This design was run with a modified .lib file in place of the original IHP SG13G2 PDK's. Gate delays, capacitances and power were changed (see the excerpt below), so these are not the results of the original IHP SG13G2. The PDK's .lef, .gds and wire RC files are unchanged.

File: src/rtl/ahb_slave_if_pkg.sv
// rtl/ahb_slave_if_pkg.sv - shared bridge constants: transfer types, phase states, region map
package ahb_slave_if_pkg;

    localparam logic [1:0] HTRANS_IDLE   = 2'b00;
    localparam logic [1:0] HTRANS_BUSY   = 2'b01;
    localparam logic [1:0] HTRANS_NONSEQ = 2'b10;
    localparam logic [1:0] HTRANS_SEQ    = 2'b11;

    localparam logic [1:0] HRESP_OKAY = 2'b00;

    typedef enum logic [1:0] {
        ST_IDLE    = 2'b00,
        ST_DATA_WR = 2'b01,
        ST_DATA_RD = 2'b10
    } phase_state_t;

    localparam logic [31:0] REGION0_BASE  = 32'h8000_0000;
    localparam logic [31:0] REGION0_LIMIT = 32'h83FF_FFFF;
    localparam logic [31:0] REGION1_BASE  = 32'h8400_0000;
    localparam logic [31:0] REGION1_LIMIT = 32'h87FF_FFFF;
    localparam logic [31:0] REGION2_BASE  = 32'h8800_0000;
    localparam logic [31:0] REGION2_LIMIT = 32'h8BFF_FFFF;

    localparam logic [2:0] SEL_NONE    = 3'b000;
    localparam logic [2:0] SEL_REGION0 = 3'b001;
    localparam logic [2:0] SEL_REGION1 = 3'b010;
    localparam logic [2:0] SEL_REGION2 = 3'b100;

    localparam logic [3:0] BEAT_MAX = 4'd15;

endpackage

File: src/rtl/ahb_slave_if_if.sv
// rtl/ahb_slave_if_if.sv - AHB-side bus bundle for the bridge slave interface
interface ahb_slave_if_if;

    logic        Hwrite;
    logic        Hreadyin;
    logic [1:0]  Htrans;
    logic [31:0] Haddr;
    logic [31:0] Hwdata;
    logic [31:0] Prdata;

    logic        valid;
    logic [31:0] Haddr1;
    logic [31:0] Haddr2;
    logic [31:0] Hwdata1;
    logic [31:0] Hwdata2;
    logic        Hwritereg;
    logic [2:0]  tempselx;
    logic        wr_data_phase;
    logic [3:0]  beat_cnt;
    logic [31:0] Hrdata;
    logic [1:0]  Hresp;

    modport slave (
        input  Hwrite, Hreadyin, Htrans, Haddr, Hwdata, Prdata,
        output valid, Haddr1, Haddr2, Hwdata1, Hwdata2, Hwritereg,
               tempselx, wr_data_phase, beat_cnt, Hrdata, Hresp
    );

    modport master (
        output Hwrite, Hreadyin, Htrans, Haddr, Hwdata, Prdata,
        input  valid, Haddr1, Haddr2, Hwdata1, Hwdata2, Hwritereg,
               tempselx, wr_data_phase, beat_cnt, Hrdata, Hresp
    );

endinterface

File: src/rtl/ahb_slave_if.sv
// rtl/ahb_slave_if.sv - AHB slave front end of the AHB-to-APB bridge
module ahb_slave_if
    import ahb_slave_if_pkg::*;
(
    input  logic         Hclk,
    input  logic         Hresetn,
    ahb_slave_if_if.slave bus
);

    logic [2:0]   w_tempselx;
    logic         w_in_range;
    logic         w_active_trans;
    logic         w_valid;
    phase_state_t r_state;
    phase_state_t w_state_next;

    logic [31:0]  r_haddr1;
    logic [31:0]  r_haddr2;
    logic [31:0]  r_hwdata1;
    logic [31:0]  r_hwdata2;
    logic         r_hwritereg;
    logic [3:0]   r_beat_cnt;

    // Inline region decoder; anything outside the three windows selects nothing.
    always_comb begin
        w_tempselx = SEL_NONE;
        if (bus.Haddr >= REGION0_BASE && bus.Haddr <= REGION0_LIMIT)
            w_tempselx = SEL_REGION0;
        else if (bus.Haddr >= REGION1_BASE && bus.Haddr <= REGION1_LIMIT)
            w_tempselx = SEL_REGION1;
        else if (bus.Haddr >= REGION2_BASE && bus.Haddr <= REGION2_LIMIT)
            w_tempselx = SEL_REGION2;
    end

    assign w_in_range     = (w_tempselx != SEL_NONE);
    assign w_active_trans = (bus.Htrans == HTRANS_NONSEQ) || (bus.Htrans == HTRANS_SEQ);
    assign w_valid        = bus.Hreadyin && w_active_trans && w_in_range;

    always_ff @(posedge Hclk or negedge Hresetn) begin
        if (!Hresetn) begin
            r_haddr1    <= '0;
            r_haddr2    <= '0;
            r_hwdata1   <= '0;
            r_hwdata2   <= '0;
            r_hwritereg <= 1'b0;
        end else if (bus.Hreadyin) begin
            r_haddr1    <= bus.Haddr;
            r_haddr2    <= r_haddr1;
            r_hwdata1   <= bus.Hwdata;
            r_hwdata2   <= r_hwdata1;
            r_hwritereg <= bus.Hwrite;
        end
    end

    always_ff @(posedge Hclk or negedge Hresetn) begin
        if (!Hresetn)
            r_state <= ST_IDLE;
        else
            r_state <= w_state_next;
    end

    always_comb begin
        w_state_next = r_state;
        if (bus.Hreadyin) begin
            if (w_valid)
                w_state_next = bus.Hwrite ? ST_DATA_WR : ST_DATA_RD;
            else
                w_state_next = ST_IDLE;
        end
    end

    // A SEQ beat counts even without a preceding NONSEQ; the counter sticks at its maximum.
    always_ff @(posedge Hclk or negedge Hresetn) begin
        if (!Hresetn) begin
            r_beat_cnt <= '0;
        end else if (w_valid) begin
            if (bus.Htrans == HTRANS_NONSEQ)
                r_beat_cnt <= '0;
            else if (r_beat_cnt != BEAT_MAX)
                r_beat_cnt <= r_beat_cnt + 4'd1;
        end
    end

    assign bus.valid         = w_valid;
    assign bus.tempselx      = w_tempselx;
    assign bus.Haddr1        = r_haddr1;
    assign bus.Haddr2        = r_haddr2;
    assign bus.Hwdata1       = r_hwdata1;
    assign bus.Hwdata2       = r_hwdata2;
    assign bus.Hwritereg     = r_hwritereg;
    assign bus.wr_data_phase = (r_state == ST_DATA_WR);
    assign bus.beat_cnt      = r_beat_cnt;
    assign bus.Hrdata        = bus.Prdata;
    assign bus.Hresp         = HRESP_OKAY;

endmodule

File: src/flat_wrapper.sv
// flat-port wrapper written by rule: the top's interface ports become plain ports
module ahb_slave_if_flat import ahb_slave_if_pkg::*;
  (Hclk, Hresetn, bus_Hwrite, bus_Hreadyin, bus_Htrans, bus_Haddr, bus_Hwdata, bus_Prdata, bus_valid, bus_Haddr1, bus_Haddr2, bus_Hwdata1, bus_Hwdata2, bus_Hwritereg, bus_tempselx, bus_wr_data_phase, bus_beat_cnt, bus_Hrdata, bus_Hresp);
  ahb_slave_if_if bus_i ();
  input  logic Hclk;
  input  logic Hresetn;
  input wire logic [$bits(bus_i.Hwrite)-1:0] bus_Hwrite;
  input wire logic [$bits(bus_i.Hreadyin)-1:0] bus_Hreadyin;
  input wire logic [$bits(bus_i.Htrans)-1:0] bus_Htrans;
  input wire logic [$bits(bus_i.Haddr)-1:0] bus_Haddr;
  input wire logic [$bits(bus_i.Hwdata)-1:0] bus_Hwdata;
  input wire logic [$bits(bus_i.Prdata)-1:0] bus_Prdata;
  output wire logic [$bits(bus_i.valid)-1:0] bus_valid;
  output wire logic [$bits(bus_i.Haddr1)-1:0] bus_Haddr1;
  output wire logic [$bits(bus_i.Haddr2)-1:0] bus_Haddr2;
  output wire logic [$bits(bus_i.Hwdata1)-1:0] bus_Hwdata1;
  output wire logic [$bits(bus_i.Hwdata2)-1:0] bus_Hwdata2;
  output wire logic [$bits(bus_i.Hwritereg)-1:0] bus_Hwritereg;
  output wire logic [$bits(bus_i.tempselx)-1:0] bus_tempselx;
  output wire logic [$bits(bus_i.wr_data_phase)-1:0] bus_wr_data_phase;
  output wire logic [$bits(bus_i.beat_cnt)-1:0] bus_beat_cnt;
  output wire logic [$bits(bus_i.Hrdata)-1:0] bus_Hrdata;
  output wire logic [$bits(bus_i.Hresp)-1:0] bus_Hresp;
  assign bus_i.Hwrite = bus_Hwrite;
  assign bus_i.Hreadyin = bus_Hreadyin;
  assign bus_i.Htrans = bus_Htrans;
  assign bus_i.Haddr = bus_Haddr;
  assign bus_i.Hwdata = bus_Hwdata;
  assign bus_i.Prdata = bus_Prdata;
  assign bus_valid = bus_i.valid;
  assign bus_Haddr1 = bus_i.Haddr1;
  assign bus_Haddr2 = bus_i.Haddr2;
  assign bus_Hwdata1 = bus_i.Hwdata1;
  assign bus_Hwdata2 = bus_i.Hwdata2;
  assign bus_Hwritereg = bus_i.Hwritereg;
  assign bus_tempselx = bus_i.tempselx;
  assign bus_wr_data_phase = bus_i.wr_data_phase;
  assign bus_beat_cnt = bus_i.beat_cnt;
  assign bus_Hrdata = bus_i.Hrdata;
  assign bus_Hresp = bus_i.Hresp;
  ahb_slave_if u_core (.Hclk(Hclk), .Hresetn(Hresetn), .bus(bus_i));
endmodule
File: config.mk
export PLATFORM = ihp-sg13g2
export DESIGN_NAME = ahb_slave_if_flat
export DESIGN_NICKNAME = d
export VERILOG_FILES = /design/src/rtl/ahb_slave_if_pkg.sv /design/src/rtl/ahb_slave_if_if.sv /design/src/rtl/ahb_slave_if.sv /design/src/flat_wrapper.sv
export SDC_FILE = /design/constraint.sdc
export NUM_CORES = 1
export LEC_CHECK = 0
export BUFFER_PORTS_ARGS = -buffer_cell sg13g2_buf_2
export CAP_MARGIN = 10
export CORE_UTILIZATION = 47
export DETAILED_ROUTE_END_ITERATION = 7
export LIB_FILES = /design/modified/sg13g2_stdcell_typ_1p20V_25C.lib
export MAX_ROUTING_LAYER = Metal4
export PLACE_DENSITY = 0.93
export SETUP_SLACK_MARGIN = 0.02
export SYNTH_ARGS = -nofsm -noshare
export SYNTH_HDL_FRONTEND = slang
export SYNTH_SLANG_ARGS = --single-unit
export TNS_END_PERCENT = 5
File: constraint.sdc
create_clock -name Hclk -period 2.1 [get_ports Hclk]
set_input_delay 0.21 -clock Hclk [delete_from_list [all_inputs] [get_ports Hclk]]
set_output_delay 0.21 -clock Hclk [all_outputs]
set_load 0.01 [all_outputs]
File: ihp-sg13g2_excerpts/config.mk
# Some lines of ihp-sg13g2/config.mk
# A value set with ?= is a default, which the design's own settings replace.
export DONT_USE_CELLS += \
sg13g2_lgcp_1 \
sg13g2_sighold \
sg13g2_slgcp_1 \
sg13g2_dfrbp_2
export IO_PLACER_V ?= Metal2
export IO_PLACER_H ?= Metal3
export MIN_ROUTING_LAYER    ?= Metal2
export MAX_ROUTING_LAYER    ?= Metal5
File: ihp-sg13g2_excerpts/tech.lef
# Some lines of ihp-sg13g2/lef/sg13g2_tech.lef
LAYER Metal1
  TYPE ROUTING ;
  DIRECTION HORIZONTAL ;
  PITCH 0.42 ;
  WIDTH 0.16 ;
END Metal1
LAYER Metal2
  TYPE ROUTING ;
  DIRECTION VERTICAL ;
  PITCH 0.48 ;
  WIDTH 0.20 ;
END Metal2
LAYER Metal3
  TYPE ROUTING ;
  DIRECTION HORIZONTAL ;
  PITCH 0.42 ;
  WIDTH 0.20 ;
END Metal3
LAYER Metal4
  TYPE ROUTING ;
  DIRECTION VERTICAL ;
  PITCH 0.48 ;
  WIDTH 0.20 ;
END Metal4
LAYER Metal5
  TYPE ROUTING ;
  DIRECTION HORIZONTAL ;
  PITCH 0.42 ;
  WIDTH 0.20 ;
END Metal5
# Some lines of ihp-sg13g2/lef/sg13g2_stdcell.lef
SITE CoreSite
  CLASS CORE ;
  SIZE 0.48 BY 3.78 ;
END CoreSite
File: ihp-sg13g2_excerpts/setRC.tcl
# Some lines of ihp-sg13g2/setRC.tcl
# Resistance in kohm and capacitance in pF, per um of wire. Final timing uses extracted values instead.
set_layer_rc -layer Metal2 -resistance 2.53519E-03 -capacitance 1.69121E-04
set_layer_rc -layer Metal3 -resistance 1.54329E-03 -capacitance 1.82832E-04
set_layer_rc -layer Metal4 -resistance 6.31424E-04 -capacitance 1.66454E-04
set_layer_rc -layer Metal5 -resistance 6.84051E-04 -capacitance 8.57431E-05
set_wire_rc -signal -resistance 2.07259E-03 -capacitance 1.73072E-04
set_wire_rc -clock -resistance 2.48603E-03 -capacitance 1.44812E-04
File: ihp-sg13g2_excerpts/modified/cells.lib
/* modified .lib: these are not the original PDK's values */
/* An excerpt, not the whole library; the values are the modified ones that the flow read. Cells:
   for some kinds of gate, the type with the most instances after synthesis (run 1). Some cells of
   the worst setup path after synthesis (run 1) are included. Delay tables are given for some arcs
   of that path, cut to the rows and columns near its slews and loads. Of an arc's conditions, only
   those that set its delay on the path are kept. Further tables are examples, with their first few
   index points only. Everything else is left out. */
/* /design/modified/sg13g2_stdcell_typ_1p20V_25C.lib (modified) */
library (sg13g2_stdcell_typ_1p20V_25C) {
  delay_model : table_lookup;
  capacitive_load_unit (1,pf);
  leakage_power_unit : "1pW";
  time_unit : "1ns";
  voltage_unit : "1V";
  nom_voltage : 1.2;
  power_lut_template (POWER_7x7ds1) {
    variable_1 : input_transition_time;
    variable_2 : total_output_net_capacitance;
  }
  lu_table_template (TIMING_DELAY_7x7ds1) {
    variable_1 : input_net_transition;
    variable_2 : total_output_net_capacitance;
  }
  power_lut_template (passive_POWER_7x1ds1) {
    variable_1 : input_transition_time;
  }
  cell (sg13g2_a21oi_1) {
    area : 9.072;
    cell_leakage_power : 67.5414;
    pin (Y) {
      direction : "output";
      function : "!((A1*A2)+B1)";
    }
    pin (A1) {
      direction : "input";
      capacitance : 0.00325503;
      rise_capacitance : 0.00322479;
      fall_capacitance : 0.00328527;
    }
    pin (A2) {
      direction : "input";
      capacitance : 0.00329345;
      rise_capacitance : 0.00334349;
      fall_capacitance : 0.00324341;
    }
    pin (B1) {
      direction : "input";
      capacitance : 0.00310855;
      rise_capacitance : 0.0031847;
      fall_capacitance : 0.00303241;
    }
  }
  cell (sg13g2_a22oi_1) {
    area : 10.8486;
    pin (Y) {
      direction : "output";
      function : "!((A1*A2)+(B1*B2))";
      timing () {
        related_pin : "B1";
        timing_sense : negative_unate;
        timing_type : combinational;
        when : "(A1 * !A2)";
        cell_rise (TIMING_DELAY_7x7ds1) {
          index_1 ("0.174, 0.3294");
          index_2 ("0.001, 0.0234");
          values ( \
            "0.201723, 0.482919", \
            "0.255564, 0.59727" \
          );
        }
      }
    }
    pin (A1) {
      direction : "input";
      capacitance : 0.0033519;
      rise_capacitance : 0.00332702;
      fall_capacitance : 0.00337678;
    }
    pin (A2) {
      direction : "input";
      capacitance : 0.00334335;
      rise_capacitance : 0.00339882;
      fall_capacitance : 0.00328788;
    }
    pin (B1) {
      direction : "input";
      capacitance : 0.0032809;
      rise_capacitance : 0.00342905;
      fall_capacitance : 0.00313276;
    }
    pin (B2) {
      direction : "input";
      capacitance : 0.00325662;
      rise_capacitance : 0.00332509;
      fall_capacitance : 0.00318816;
    }
  }
  cell (sg13g2_and2_1) {
    area : 9.072;
    cell_leakage_power : 156.875;
    pin (X) {
      direction : "output";
      function : "(A*B)";
      timing () {
        related_pin : "A";
        timing_sense : positive_unate;
        timing_type : combinational;
        cell_rise (TIMING_DELAY_7x7ds1) {
          index_1 ("0.0186, 0.0966, 0.174");
          index_2 ("0.001, 0.0234, 0.039");
          values ( \
            "0.0974573, 0.198571, 0.262814", \
            "0.144776, 0.24732, 0.311452", \
            "0.175828, 0.279587, 0.344051" \
          );
        }
      }
    }
    pin (A) {
      direction : "input";
      capacitance : 0.00256799;
      rise_capacitance : 0.00256981;
      fall_capacitance : 0.00256615;
    }
    pin (B) {
      direction : "input";
      capacitance : 0.00256148;
      rise_capacitance : 0.00261539;
      fall_capacitance : 0.00250757;
    }
  }
  cell (sg13g2_buf_1) {
    area : 7.2576;
    cell_leakage_power : 80.5314;
    pin (X) {
      direction : "output";
      function : "A";
      timing () {
        related_pin : "A";
        timing_sense : positive_unate;
        timing_type : combinational;
        cell_rise (TIMING_DELAY_7x7ds1) {
          index_1 ("0.0186, 0.0966, 0.174");
          index_2 ("0.001, 0.0234, 0.039");
          values ( \
            "0.0939347, 0.217945, 0.300304", \
            "0.156821, 0.282041, 0.364534", \
            "0.196159, 0.322772, 0.405108" \
          );
        }
      }
      internal_power () {
        related_pin : "A";
        rise_power (POWER_7x7ds1) {
          index_1 ("0.0186, 0.0966, 0.174");
          index_2 ("0.001, 0.0234");
          values ( \
            "0.00451439, 0.00483829", \
            "0.00430001, 0.0045655", \
            "0.00433002, 0.00452478" \
          );
        }
      }
    }
    pin (A) {
      direction : "input";
      capacitance : 0.00235393;
      rise_capacitance : 0.00238444;
      fall_capacitance : 0.00232341;
    }
  }
  cell (sg13g2_dfrbpq_1) {
    area : 48.9888;
    cell_leakage_power : 464.57;
    pin (Q) {
      direction : "output";
      function : "IQ";
      timing () {
        related_pin : "CLK";
        timing_sense : non_unate;
        timing_type : rising_edge;
        cell_rise (TIMING_DELAY_7x7ds1) {
          index_1 ("0.0186, 0.0966");
          index_2 ("0.001, 0.0234");
          values ( \
            "0.301682, 0.427603", \
            "0.374194, 0.501225" \
          );
        }
      }
    }
    pin (CLK) {
      direction : "input";
      capacitance : 0.0034621;
      rise_capacitance : 0.00371169;
      fall_capacitance : 0.00317091;
      internal_power () {
        rise_power (passive_POWER_7x1ds1) {
          index_1 ("0.0186, 0.0966, 0.174");
          values ( \
            "0.00751182, 0.00724914, 0.00726709" \
          );
        }
      }
    }
    pin (D) {
      direction : "input";
      capacitance : 0.00177452;
      rise_capacitance : 0.00176191;
      fall_capacitance : 0.00178715;
    }
    pin (RESET_B) {
      direction : "input";
      capacitance : 0.00635832;
      rise_capacitance : 0.00637074;
      fall_capacitance : 0.00634798;
    }
    ff (IQ,IQN) {
      clear : "RESET_B'";
      clocked_on : "CLK";
      next_state : "D";
    }
  }
  cell (sg13g2_inv_1) {
    area : 5.4432;
    cell_leakage_power : 48.5125;
    pin (Y) {
      direction : "output";
      function : "!(A)";
      timing () {
        related_pin : "A";
        timing_sense : negative_unate;
        timing_type : combinational;
        cell_rise (TIMING_DELAY_7x7ds1) {
          index_1 ("0.0186, 0.0966, 0.174");
          index_2 ("0.001, 0.0234");
          values ( \
            "0.0259115, 0.10697", \
            "0.0501901, 0.160498", \
            "0.0623187, 0.202898" \
          );
        }
      }
    }
    pin (A) {
      direction : "input";
      capacitance : 0.00263805;
      rise_capacitance : 0.00268566;
      fall_capacitance : 0.00259045;
    }
  }
  cell (sg13g2_mux2_1) {
    area : 18.144;
    cell_leakage_power : 248.802;
    pin (X) {
      direction : "output";
      function : "(!S*A0)+(S*A1)";
      timing () {
        related_pin : "A0";
        timing_sense : positive_unate;
        timing_type : combinational;
        cell_rise (TIMING_DELAY_7x7ds1) {
          index_1 ("0.0186, 0.0966");
          index_2 ("0.001, 0.0234, 0.039");
          values ( \
            "0.114311, 0.216491, 0.280719", \
            "0.165695, 0.268357, 0.332724" \
          );
        }
      }
      internal_power () {
        related_pin : "S";
        rise_power (POWER_7x7ds1) {
          index_1 ("0.0186, 0.0966, 0.174");
          index_2 ("0.001, 0.0234, 0.039");
          values ( \
            "0.0114367, 0.0119163, 0.0119509", \
            "0.0113216, 0.0117769, 0.0118505", \
            "0.0112823, 0.0116484, 0.011726" \
          );
        }
      }
    }
    pin (A0) {
      direction : "input";
      capacitance : 0.00258591;
      rise_capacitance : 0.0026254;
      fall_capacitance : 0.00254641;
    }
    pin (A1) {
      direction : "input";
      capacitance : 0.00268269;
      rise_capacitance : 0.00272202;
      fall_capacitance : 0.00264336;
    }
    pin (S) {
      direction : "input";
      capacitance : 0.00469679;
      rise_capacitance : 0.00473983;
      fall_capacitance : 0.00465375;
    }
  }
  cell (sg13g2_nand2b_1) {
    area : 9.072;
    cell_leakage_power : 100.322;
    pin (Y) {
      direction : "output";
      function : "!(!A_N*B)";
      timing () {
        related_pin : "A_N";
        timing_sense : positive_unate;
        timing_type : combinational;
        cell_fall (TIMING_DELAY_7x7ds1) {
          index_1 ("0.0186, 0.0966");
          index_2 ("0.001, 0.0234, 0.039");
          values ( \
            "0.0870839, 0.220574, 0.309643", \
            "0.131853, 0.266167, 0.355451" \
          );
        }
      }
    }
    pin (A_N) {
      direction : "input";
      capacitance : 0.00233187;
      rise_capacitance : 0.00236298;
      fall_capacitance : 0.00230075;
    }
    pin (B) {
      direction : "input";
      capacitance : 0.00314638;
      rise_capacitance : 0.00326946;
      fall_capacitance : 0.00302332;
    }
  }
  cell (sg13g2_nand4_1) {
    area : 10.8864;
    pin (Y) {
      direction : "output";
      function : "!(A*B*C*D)";
      timing () {
        related_pin : "D";
        timing_sense : negative_unate;
        timing_type : combinational;
        cell_fall (TIMING_DELAY_7x7ds1) {
          index_1 ("0.3294, 0.6408, 1.263");
          index_2 ("0.001, 0.0234, 0.039");
          values ( \
            "0.211961, 0.492081, 0.667988", \
            "0.260811, 0.587104, 0.775065", \
            "0.317925, 0.738845, 0.95308" \
          );
        }
      }
    }
    pin (A) {
      direction : "input";
      capacitance : 0.00298587;
      rise_capacitance : 0.00301857;
      fall_capacitance : 0.00295316;
    }
    pin (B) {
      direction : "input";
      capacitance : 0.00313075;
      rise_capacitance : 0.00323126;
      fall_capacitance : 0.00303024;
    }
    pin (C) {
      direction : "input";
      capacitance : 0.00315023;
      rise_capacitance : 0.00326396;
      fall_capacitance : 0.00303651;
    }
    pin (D) {
      direction : "input";
      capacitance : 0.00311931;
      rise_capacitance : 0.00324612;
      fall_capacitance : 0.00299252;
    }
  }
  cell (sg13g2_nor2b_1) {
    area : 9.072;
    cell_leakage_power : 84.6677;
    pin (Y) {
      direction : "output";
      function : "!(A+!B_N)";
    }
    pin (A) {
      direction : "input";
      capacitance : 0.00350818;
      rise_capacitance : 0.00359686;
      fall_capacitance : 0.0034195;
    }
    pin (B_N) {
      direction : "input";
      capacitance : 0.00271912;
      rise_capacitance : 0.00275536;
      fall_capacitance : 0.00268289;
    }
  }
  cell (sg13g2_nor4_2) {
    area : 21.7728;
    pin (Y) {
      direction : "output";
      function : "!(A+B+C+D)";
      timing () {
        related_pin : "B";
        timing_sense : negative_unate;
        timing_type : combinational;
        cell_rise (TIMING_DELAY_7x7ds1) {
          index_1 ("0.0966, 0.174");
          index_2 ("0.001, 0.0468");
          values ( \
            "0.250367, 0.775025", \
            "0.28174, 0.81537" \
          );
        }
      }
    }
    pin (A) {
      direction : "input";
      capacitance : 0.00691066;
      rise_capacitance : 0.00683082;
      fall_capacitance : 0.00699048;
    }
    pin (B) {
      direction : "input";
      capacitance : 0.00686059;
      rise_capacitance : 0.00683977;
      fall_capacitance : 0.0068814;
    }
    pin (C) {
      direction : "input";
      capacitance : 0.00680647;
      rise_capacitance : 0.00684018;
      fall_capacitance : 0.00677276;
    }
    pin (D) {
      direction : "input";
      capacitance : 0.00664076;
      rise_capacitance : 0.00686242;
      fall_capacitance : 0.00641911;
    }
  }
  cell (sg13g2_o21ai_1) {
    area : 9.072;
    cell_leakage_power : 88.648;
    pin (Y) {
      direction : "output";
      function : "!((A1+A2)*B1)";
      timing () {
        related_pin : "A1";
        timing_sense : negative_unate;
        timing_type : combinational;
        cell_rise (TIMING_DELAY_7x7ds1) {
          index_1 ("0.0186, 0.0966, 0.174");
          index_2 ("0.001, 0.0234");
          values ( \
            "0.0681783, 0.2281", \
            "0.0972553, 0.261153", \
            "0.116162, 0.28944" \
          );
        }
      }
    }
    pin (A1) {
      direction : "input";
      capacitance : 0.0030344;
      rise_capacitance : 0.00311776;
      fall_capacitance : 0.00295103;
    }
    pin (A2) {
      direction : "input";
      capacitance : 0.00300654;
      rise_capacitance : 0.00317479;
      fall_capacitance : 0.00283829;
    }
    pin (B1) {
      direction : "input";
      capacitance : 0.00288867;
      rise_capacitance : 0.00296966;
      fall_capacitance : 0.00280768;
    }
  }
  cell (sg13g2_or2_1) {
    area : 9.072;
    cell_leakage_power : 97.6607;
    pin (X) {
      direction : "output";
      function : "(A+B)";
      timing () {
        related_pin : "A";
        timing_sense : positive_unate;
        timing_type : combinational;
        cell_rise (TIMING_DELAY_7x7ds1) {
          index_1 ("0.0186, 0.0966, 0.174");
          index_2 ("0.001, 0.0234, 0.039");
          values ( \
            "0.0569304, 0.123564, 0.167432", \
            "0.0944657, 0.161628, 0.205549", \
            "0.118672, 0.186713, 0.230592" \
          );
        }
      }
    }
    pin (A) {
      direction : "input";
      capacitance : 0.00316;
      rise_capacitance : 0.0031479;
      fall_capacitance : 0.00317208;
    }
    pin (B) {
      direction : "input";
      capacitance : 0.00294031;
      rise_capacitance : 0.00300667;
      fall_capacitance : 0.00287395;
    }
  }
  cell (sg13g2_tielo) {
    area : 7.2576;
    cell_leakage_power : 42.229;
    pin (L_LO) {
      direction : "output";
      function : "0";
    }
  }
}
Results with the modified .lib:
Cells and area after synthesis (run 1), for the excerpt's cell types
{"cell": "dfrbpq_1", "count": 135, "total_area_um2": 6613.5}
{"cell": "mux2_1", "count": 130, "total_area_um2": 2358.7}
{"cell": "buf_1", "count": 48, "total_area_um2": 348.4}
{"cell": "inv_1", "count": 5, "total_area_um2": 27.2}
{"cell": "nand2b_1", "count": 4, "total_area_um2": 36.3}
{"cell": "a21oi_1", "count": 3, "total_area_um2": 27.2}
{"cell": "nor2b_1", "count": 3, "total_area_um2": 27.2}
{"cell": "nand4_1", "count": 2, "total_area_um2": 21.8}
{"cell": "a22oi_1", "count": 2, "total_area_um2": 21.7}
{"cell": "or2_1", "count": 2, "total_area_um2": 18.1}
{"cell": "nor4_2", "count": 1, "total_area_um2": 21.8}
{"cell": "and2_1", "count": 1, "total_area_um2": 9.1}
{"cell": "o21ai_1", "count": 1, "total_area_um2": 9.1}
{"cell": "tielo", "count": 1, "total_area_um2": 7.3}
{"cell": "types not in the excerpt (6)", "count": 10, "total_area_um2": 108.9}
{"cell": "total", "count": 348, "total_area_um2": 9656.2}

Slew, load and delay along the worst setup path after synthesis (run 1)
Ideal clock, no wire load.
{"block": "synth_path_start", "path_kind": "input-to-reg", "input_arrival_ns": 0.2100}
{"cell": "nand2b_1", "pins": "A_N to Y", "edge_in_out": "fall to fall", "input_transition_ns": 0.0000, "load_cap_pF": 0.0098, "cell_delay_ns": 0.1285, "out_arrival_ns": 0.3385}
{"cell": "nor4_2", "pins": "B to Y", "edge_in_out": "fall to rise", "input_transition_ns": 0.0967, "load_cap_pF": 0.0408, "cell_delay_ns": 0.7062, "out_arrival_ns": 1.0447}
{"cell": "nand4_1", "pins": "D to Y", "edge_in_out": "rise to fall", "input_transition_ns": 0.7509, "load_cap_pF": 0.0031, "cell_delay_ns": 0.3036, "out_arrival_ns": 1.3482}
{"cell": "a22oi_1", "pins": "B1 to Y", "edge_in_out": "fall to rise", "input_transition_ns": 0.1837, "load_cap_pF": 0.0018, "cell_delay_ns": 0.2148, "out_arrival_ns": 1.5630}
{"block": "synth_capture", "arrival_ns": 1.5630, "required_ns": 1.7929, "slack_ns": 0.2298}

Results with the modified .lib:
==> impl_metrics.toml, run 1 <==
[outcome]
outcome = "finished, violations left"
violations = "max-fanout violations"

[yosys]
yosys_warnings = 1
synth-seq-area-share_pct = 68.5
ys_types = 20
avgSynthCellArea_sq_um = 27.7
syn-cell-area_sq_um = 9660
synth.top_cell.area_share_pct = 68.5
synth.area.top_cells = "dfrbpq_1 (68%), mux2_1 (24%), buf_1 (3.6%), nand2b_1 (0.38%), inv_1 (0.28%)"
synth-seq-cells = 135
yosysTopAreaCell = "dfrbpq_1"
syn_inst = 348

[clock_network]
numCtsBuffers = 49
clock_sinks = 135
htreeDepth = 5
cts-root-buf = "buf_8"
clock_latency_ps = 800
cts_resized = 0
cts_tree = "built"
clkTransAtPathRegs_ps = 50
cts_setup_buffers = 0
clockBufferDepth = 3

[min_path]
whs_path_depth = 3
hold_class = "primary input to flip-flop"
worstHoldEndpoint = "u_core.bus.beat_cnt[3]"
min_from = "bus_Htrans[1]"

[finish]
seqCellArea_sq_um = 6610
fillers = 711
syn2layout_area_growth_pct = 49.6
layout-drive-gt1-share_pct = 42.8
antenna_cells = 0
mostFrequentLayoutCells = "buf_2 (224), dfrbpq_1 (135), mux2_1 (130)"
final_common_cell = "buf_2"
fin_area_sq_um = 14400
fin_util_pct = 72.2
final_nets = 780
multi_input_area_sq_um = 2640

[power_and_ir_drop]
switching_share_pct = 23.5
internal_power_uw = 4910
power.leakage_uw = 0.402
p_clk_share_pct = 45.7
seqPwrFrac_pct = 42.2
p_switching_uw = 1510
power_density_nw_per_um2 = 444
p_comb_share_pct = 12.2
vdd.ir_drop.worst_v = 0.00504

[setup_path]
worstSetupPathType = "primary input to output port"
crit_chain = "buf_2, nand2b_1, nor4_2, buf_2"
cpMaxStageDelayCell = "nor4_2"
critPathLaunchType = "primary input"
worst_r2r_path_depth = 3
cp_max_fo = 8
critPathArrivalTime_ps = 1690
timing.rr.end = "u_core.bus.beat_cnt[0]"
slowest_delay_ps = 720
reg2reg_slack_ps = 740
worstPathRequired_ps = 1890
end_kind = "output port"
cpMostUsedCell = "buf_2"
startpoint = "bus_Haddr[28]"
r2r_start = "u_core.bus.beat_cnt[1]"

[global_route]
overflow = 0
grt_pass1_vias = 4306
gr-usage-all-layers_pct = 13.9
antenna_found_initial = 0
grt_max_degree = 17
grt_pass1_wl_um = 35100

[die]
start_util_pct = 48.3
rows = 37
core_sq_um = 20000
chipWidth_um = 178
top_level_ports = 274
dieArea_sq_um = 31800
die_h_um = 178
tap_cells = 0

[timing]
clock.fmax_mhz = 527
final.min_clock_period_ps = 1900
slew-limit-headroom_pct = 72.2
period_share_pct = 90.4
drv_fanout = 1
finalSetupViolations = 0
finalMaxSlewViolations = 0
tightest_slew_ps = 698
finClkSkew_ps = 12.4
hold-worst-slack_ps = 123
grt_setup_unrepaired = "no"
finalHoldViolations = 0

[routing]
wl_um = 23900
drtIter0Drc = 216
dr.pass1.iters = 6
routedWlPerCell_um = 35.1
drc = 0
vias_per_cell = 5.88
ant_nets = 0
vias = 4019

[place]
placed_cell_area_sq_um = 11700
io_buffers = 207
post-dp-hpwl_um = 16000
gp_congestion = 0.740

[job]
maxCapViolations = 0
==> layer usage <==
metal / global-route usage (%) / routed length (um) / up-vias
Metal1: - / - / 1971
Metal2: 27.7 / 13900 / 1918
Metal3: 13.4 / 9240 / 130
Metal4: 0.710 / 809 / 0
Metal5: - / 0 / -
==> synth_stat cells <==
| cell | instances |
|---|---|
| a21o_1 | 1 |
| dfrbpq_1 | 135 |
| buf_1 | 48 |
| tielo | 1 |
| a21oi_1 | 3 |
| and2_1 | 1 |
| nand2_2 | 1 |
| a22oi_1 | 2 |
| nor3_1 | 3 |
| inv_1 | 5 |
| nor2b_1 | 3 |
| nand2b_1 | 4 |
| o21ai_1 | 1 |
| mux2_1 | 130 |
| or2_1 | 2 |
| nand3_1 | 3 |
| nor4_2 | 1 |
| nand2_1 | 1 |
| buf_8 | 1 |
| nand4_1 | 2 |
==> critical path, delay by kind of cell <==
| family | cells | cell delay [ps] |
|---|---|---|
| AND/OR/NAND/NOR | 2 | 930 |
| buffers and inverters | 2 | 540 |
==> power by group through the flow <==
| stage | logic [uW] | registers (uW) | clock network (uW) |
|---|---|---|---|
| 2_1_floorplan | 294 | 2760 | 0 |
| 3_3_place_gp | 684 | 2710 | 0 |
| 3_5_place_dp | 704 | 2730 | 0 |
| 4_1_cts | 771 | 2700 | 2940 |
| 6_report | 782 | 2710 | 2930 |
| 5_1_grt | 830 | 2730 | 3090 |
==> worst max path at each step <==
stage,end,slack [ps]
global placement,u_core.bus.beat_cnt[0],130
detailed placement,u_core.bus.beat_cnt[0],-30
finish,bus_valid,200
floorplan,u_core.bus.beat_cnt[3],230
global route,bus_wr_data_phase,110
CTS,bus_wr_data_phase,210
==> flip-flops by register name, summed over array words and instances (netlist names) <==
signal / flops
u_core.bus.Hwdata1: 32
u_core.bus.Hwdata2: 32
u_core.bus.Haddr2: 32
u_core.r_state: 2
u_core.bus.Hwritereg: 1
u_core.bus.beat_cnt: 4
u_core.bus.Haddr1: 32
==> through the flow <==
step | power [uW] | TNS (ps) | instances | setup WS (ps)
after floorplan | 3050 | 0 | 349 | 230
final | 6420 | 0 | 683 | 202
after global placement | 3400 | 0 | 560 | 132
after detailed placement | 3430 | -70.4 | 560 | -30.3
after CTS | 6410 | 0 | 683 | 212
after global routing | 6650 | 0 | 683 | 115
==> cells by family (layout without fill, tap and decap cells) <==
| kind of cell | after synthesis | count (layout) | synth area share [%] |
|---|---|---|---|
| other cells | 1 | 2 | 0.0752 |
| mux | 130 | 130 | 24.4 |
| compound gates | 7 | 7 | 0.732 |
| simple gates | 21 | 21 | 2.14 |
| buf+inv | 54 | 388 | 4.13 |
| flops | 135 | 135 | 68.5 |
==> layout make-up <==
class / instances / share of cell area [%]
inverters: 5 / 0.188
tie cells: 2 / 0.100
flip-flops and latches: 135 / 45.8
clock buffers: 56 / 11.1
multi-input cells: 158 / 18.2
repair buffers: 327 / 24.6
==> what timing repair did <==
action | CTS | global route
endpoints found under the hold margin | 68 | 0
endpoints found under the setup margin | 0 | 0
hold buffers | 67 | 0
Power figures use the tool's default switching activity.
==> inputs of run 2 (changes only) <==
--- a/config.mk
+++ b/config.mk
@@ -7,11 +7,11 @@
 export LEC_CHECK = 0
 export BUFFER_PORTS_ARGS = -buffer_cell sg13g2_buf_2
 export CAP_MARGIN = 10
-export CORE_UTILIZATION = 47
+export CORE_UTILIZATION = 43
 export DETAILED_ROUTE_END_ITERATION = 7
 export LIB_FILES = /design/modified/sg13g2_stdcell_typ_1p20V_25C.lib
 export MAX_ROUTING_LAYER = Metal4
-export PLACE_DENSITY = 0.93
+export PLACE_DENSITY = 0.9
 export SETUP_SLACK_MARGIN = 0.02
 export SYNTH_ARGS = -nofsm -noshare
 export SYNTH_HDL_FRONTEND = slang
==> constraint.sdc (replaced) <==
create_clock -name Hclk -period 1.7 [get_ports Hclk]
set_input_delay 0.17 -clock Hclk [delete_from_list [all_inputs] [get_ports Hclk]]
set_output_delay 0.17 -clock Hclk [all_outputs]
set_load 0.01 [all_outputs]
Results with the modified .lib:
==> run 2 against run 1 <==
  * Sequential share of layout area decreased by 1.2 points
  * The flow finishes with violations (max-fanout violations, negative setup slack)
  * Non-clock buffer count increased by 21
  * Clock skew is 5.0 ps lower
==> impl_metrics.toml, run 2 (synthesis gave the netlist of run 1 again) <==
[global_route]
overflow = 0
grt_max_degree = 17
gr-usage-all-layers_pct = 12.9
grt_pass1_vias = 4344
antenna_found_initial = 0
grt_pass1_wl_um = 35400

[outcome]
outcome = "finished, violations left"
violations = "max-fanout violations, negative setup slack"

[clock_network]
numCtsBuffers = 49
clock_sinks = 135
clkTransAtPathRegs_ps = 50
htreeDepth = 5
cts_tree = "built"
cts-root-buf = "buf_8"
clock_latency_ps = 800
clockBufferDepth = 3

[power_and_ir_drop]
power_density_nw_per_um2 = 534
vdd.ir_drop.worst_v = 0.00599
power.leakage_uw = 0.473

[setup_path]
critPathArrivalTime_ps = 1670
worstPathRequired_ps = 1530
startpoint = "u_core.r_state[0]"
r2r_start = "u_core.bus.beat_cnt[0]"
worst_r2r_path_depth = 4
worstSetupPathType = "flip-flop to output port"
cp_max_fo = 2
end_kind = "output port"
critPathLaunchType = "flip-flop"

[die]
tap_cells = 0
chipWidth_um = 185
start_util_pct = 43.9
top_level_ports = 274
dieArea_sq_um = 34200
rows = 39
die_h_um = 185
core_sq_um = 22000

[min_path]
whs_path_depth = 3
min_from = "bus_Htrans[1]"
hold_class = "primary input to flip-flop"

[timing]
fin_ws_ps = -140
finalMaxSlewViolations = 0
tightest_slew_ps = 491
finClkSkew_ps = 7.48
clock.fmax_mhz = 543
finalHoldViolations = 0
slew-limit-headroom_pct = 80.4
hold-worst-slack_ps = 69.7
drv_fanout = 1
grt_setup_unrepaired = "yes"
finalSetupViolations = 2
period_share_pct = 108
final.min_clock_period_ps = 1840

[finish]
multi_input_area_sq_um = 2640
seqCellArea_sq_um = 6730
final_nets = 801
layout-drive-gt1-share_pct = 52.4
syn2layout_area_growth_pct = 56.3
mostFrequentLayoutCells = "buf_2 (216), mux2_1 (130), dfrbpq_1 (69)"
fillers = 853
final_common_cell = "buf_2"
antenna_cells = 0

[routing]
wl_metal3_um = 9840
drtIter0Drc = 212
vias_per_cell = 5.64
wl_metal2_um = 14100
wl_um = 24500
dr.pass1.iters = 4
routedWlPerCell_um = 34.7
ant_nets = 0
metal4_wirelength_um = 467
drc = 0
vias = 3970

[place]
dp_worst_setup_slack_ps = -243
io_buffers = 207
post-dp-hpwl_um = 16700
gp_congestion = 0.736

[job]
maxCapViolations = 0
## run 2: cell type report
class / instances / share of cell area [%]
clock buffer: 56 / 10.6
inverter: 5 / 0.180
multi-input combinational: 158 / 17.5
sequential: 135 / 44.6
tie: 2 / 0.0962
timing repair buffer: 348 / 27.0
## run 2: metal layers
| layer | global-route usage (%) | vias up | part of all wire (%) |
|---|---|---|---|
| Metal1 | - | 1999 | - |
| Metal4 | 0.105 | 0 | 1.9 |
| Metal2 | 25.0 | 1881 | 58 |
| Metal5 | - | - | 0 |
| Metal3 | 13.5 | 90 | 40 |
## run 2: path summary, 6_finish.rpt
path	slack (ps)	end
min reg2reg	600	u_core.bus.Hwdata2[12]
max reg2reg	200	u_core.bus.beat_cnt[0]
max	-140	bus_wr_data_phase
max in group asynchronous	290	u_core.bus.Haddr1[9]
min	70	u_core.bus.beat_cnt[3]
min in group asynchronous	620	u_core.bus.Hwdata1[28]
## run 2: where the power goes
group	internal, uW	switching, uW
Clock	2350	1290
Sequential	3200	182
Combinational	600	428
## run 2: critical path, cell delays in order, from the launching register on
cell	delay (ps)
dfrbpq_1	380
nor2b_2	260
buf_2	240
## run 2: per-stage QoR
step | area [sq um] | power, uW | utilization (%) | setup TNS, ps | instances
global route | 15100 | 8350 | 68.6 | -527 | 704
floorplan | 9690 | 3770 | - | -313 | 349
detailed placement | 12100 | 4280 | 55.1 | -1190 | 575
global placement | 12100 | 4240 | 55.1 | -41.9 | 575
CTS | 14900 | 8010 | 67.6 | -178 | 699
finish | 15100 | 8050 | 68.6 | -188 | 704
## run 2: what timing repair did
action,4_1_cts,5_1_grt
setup buffers,1,5
resized for setup,8,66
setup endpoints to repair,9,81
hold buffers,67,0
endpoints found under the hold margin,70,0
==> inputs of run 3 (changes only) <==
--- a/config.mk
+++ b/config.mk
@@ -5,7 +5,7 @@
 export SDC_FILE = /design/constraint.sdc
 export NUM_CORES = 1
 export LEC_CHECK = 0
-export BUFFER_PORTS_ARGS = -buffer_cell sg13g2_buf_2
+export BUFFER_PORTS_ARGS = -buffer_cell sg13g2_buf_4
 export CAP_MARGIN = 10
 export CORE_UTILIZATION = 43
 export DETAILED_ROUTE_END_ITERATION = 7
Results with the modified .lib:
==> run 3 against run 2 <==
  * The flow still finishes with violations (max-fanout violations, negative setup slack)
  * Global-route usage increased by 0.57 points
  * Clock power increased by 1%
  * Hold slack improved by 27 ps
  * Total power increased by 5.7%
  * Non-clock buffer count decreased by 5
  * Setup slack about the same
  * Count of clock-buffer cells in the layout unchanged
  * Core utilization increased by 7.7 points
  * Critical path depth decreased by 1
  * Flip-flop and latch count unchanged
  * Highest routed layer unchanged
==> impl_metrics.toml, run 3 (synthesis gave the netlist of run 1 again) <==
[min_path]
whs_path_depth = 4
hold_class = "primary input to flip-flop"
min_from = "bus_Htrans[0]"
worstHoldEndpoint = "u_core.bus.beat_cnt[1]"

[die]
top_level_ports = 274
rows = 39
chipWidth_um = 185
tap_cells = 0
die_h_um = 185
start_util_pct = 43.9
core_sq_um = 22000
dieArea_sq_um = 34200

[setup_path]
end_kind = "output port"
reg2reg_slack_ps = 140
r2r_start = "u_core.bus.beat_cnt[1]"
cpMaxStageDelayCell = "dfrbpq_1"
worstSetupPathType = "flip-flop to output port"
slowest_delay_ps = 570
path_buf_inv = 1
worstPathRequired_ps = 1530
cp_max_fo = 7
critPathArrivalTime_ps = 1670
critPathLaunchType = "flip-flop"
path_delay_family = "flip-flops"
timing.rr.end = "u_core.bus.beat_cnt[3]"
crit_chain = "buf_8"
worst_r2r_path_depth = 2

[place]
gp_congestion = 0.723
dp_cells = 577
io_buffers = 207
post-dp-hpwl_um = 16800

[finish]
final_nets = 796
final_cells = 699
layout-drive-gt1-share_pct = 53.8
fin_util_pct = 76.2
mostFrequentLayoutCells = "buf_8 (142), mux2_1 (130), buf_4 (117)"
syn2layout_area_growth_pct = 73.8
final_common_cell = "buf_8"
antenna_cells = 0

[routing]
wl_um = 27900
dr.pass1.iters = 4
drtIter0Drc = 270
vias_per_cell = 5.88
vias = 4111
ant_nets = 0
routedWlPerCell_um = 40.0
drc = 0

[timing]
drv_fanout = 1
finalHoldViolations = 0
final.min_clock_period_ps = 1840
finalSetupViolations = 3
grt_setup_unrepaired = "yes"
finClkSkew_ps = 12.6
slew-limit-headroom_pct = 77.4
clock.fmax_mhz = 544
finalMaxSlewViolations = 0
fin_ws_ps = -140
period_share_pct = 108
tightest_slew_ps = 566

[clock_network]
cts-root-buf = "buf_8"
clock_latency_ps = 800
cts_tree = "built"
cts_setup_buffers = 0
htreeDepth = 5
clkTransAtPathRegs_ps = 50
clockBufferDepth = 3
numCtsBuffers = 49
clock_sinks = 135

[power_and_ir_drop]
power.leakage_uw = 0.441
power_density_nw_per_um2 = 507
vdd.ir_drop.worst_v = 0.00557

[global_route]
antenna_found_initial = 0
gr-usage-all-layers_pct = 13.5
grt_pass1_wl_um = 36700
grt_max_degree = 17
grt_pass1_vias = 4549
overflow = 0

[outcome]
outcome = "finished, violations left"
violations = "max-fanout violations, negative setup slack"

[job]
maxCapViolations = 0
-- run 3: what timing repair did --
item,in CTS,in global routing
pin swaps,1,0
hold buffers,66,0
gates resized for setup,46,140
hold endpoints to repair,70,0
endpoints found under the setup margin,33,89
-- run 3: layer usage --
metal   up-vias  wire length, um  GRT usage, %
Metal1     1995                -             -
Metal2     2027            17100          26.1
Metal3       89            10400          13.9
Metal4        0              469         0.250
Metal5        -                0             -
-- run 3: where the power goes --
group,internal [uW],switching [uW],total [uW]
logic,895,457,1350
clock network,2350,1330,3680
registers,3210,265,3480
-- run 3: area by class of cell --
cell class,count,area [sq um]
multi-input cells,158,2640
tie cells,2,14.5
repair buffers,343,5720
inverters,5,27.2
fillers,703,5230
flip-flops and latches,135,6770
clock buffers,56,1610
-- run 3: how the worst max path moves through the flow --
stage / startpoint / end / slack [ps] / cells past startpoint
2_1_floorplan: bus_Hreadyin / u_core.bus.beat_cnt[1] / -130 / 5
3_3_place_gp: bus_Haddr[28] / u_core.r_state[0] / -20 / 5
3_5_place_dp: bus_Hreadyin / u_core.bus.Hwdata1[19] / -900 / 7
4_1_cts: u_core.r_state[0] / bus_wr_data_phase / -160 / 2
6_report: u_core.bus.beat_cnt[1] / bus_beat_cnt[1] / -140 / 1
5_1_grt: u_core.bus.beat_cnt[1] / bus_beat_cnt[1] / -240 / 1
-- run 3: worst reg2reg max path: stages (launching register included) --
cell      delay [ps]
dfrbpq_1         570
nand4_1          340
a22oi_1          310
-- run 3: per-stage QoR --
step                      hold WS, ps  setup TNS (ps)  power (uW)  area, sq um  setup WS [ps]
after floorplan                   356            -313        3770         9690           -128
after global placement            340           -29.9        4390        13000          -24.2
after detailed placement          340          -60970        4440        13100           -895
after CTS                        7.91            -267        8200        16000           -164
after global routing             67.6           -1050        8800        16800           -237
final                            96.5            -298        8510        16800           -140
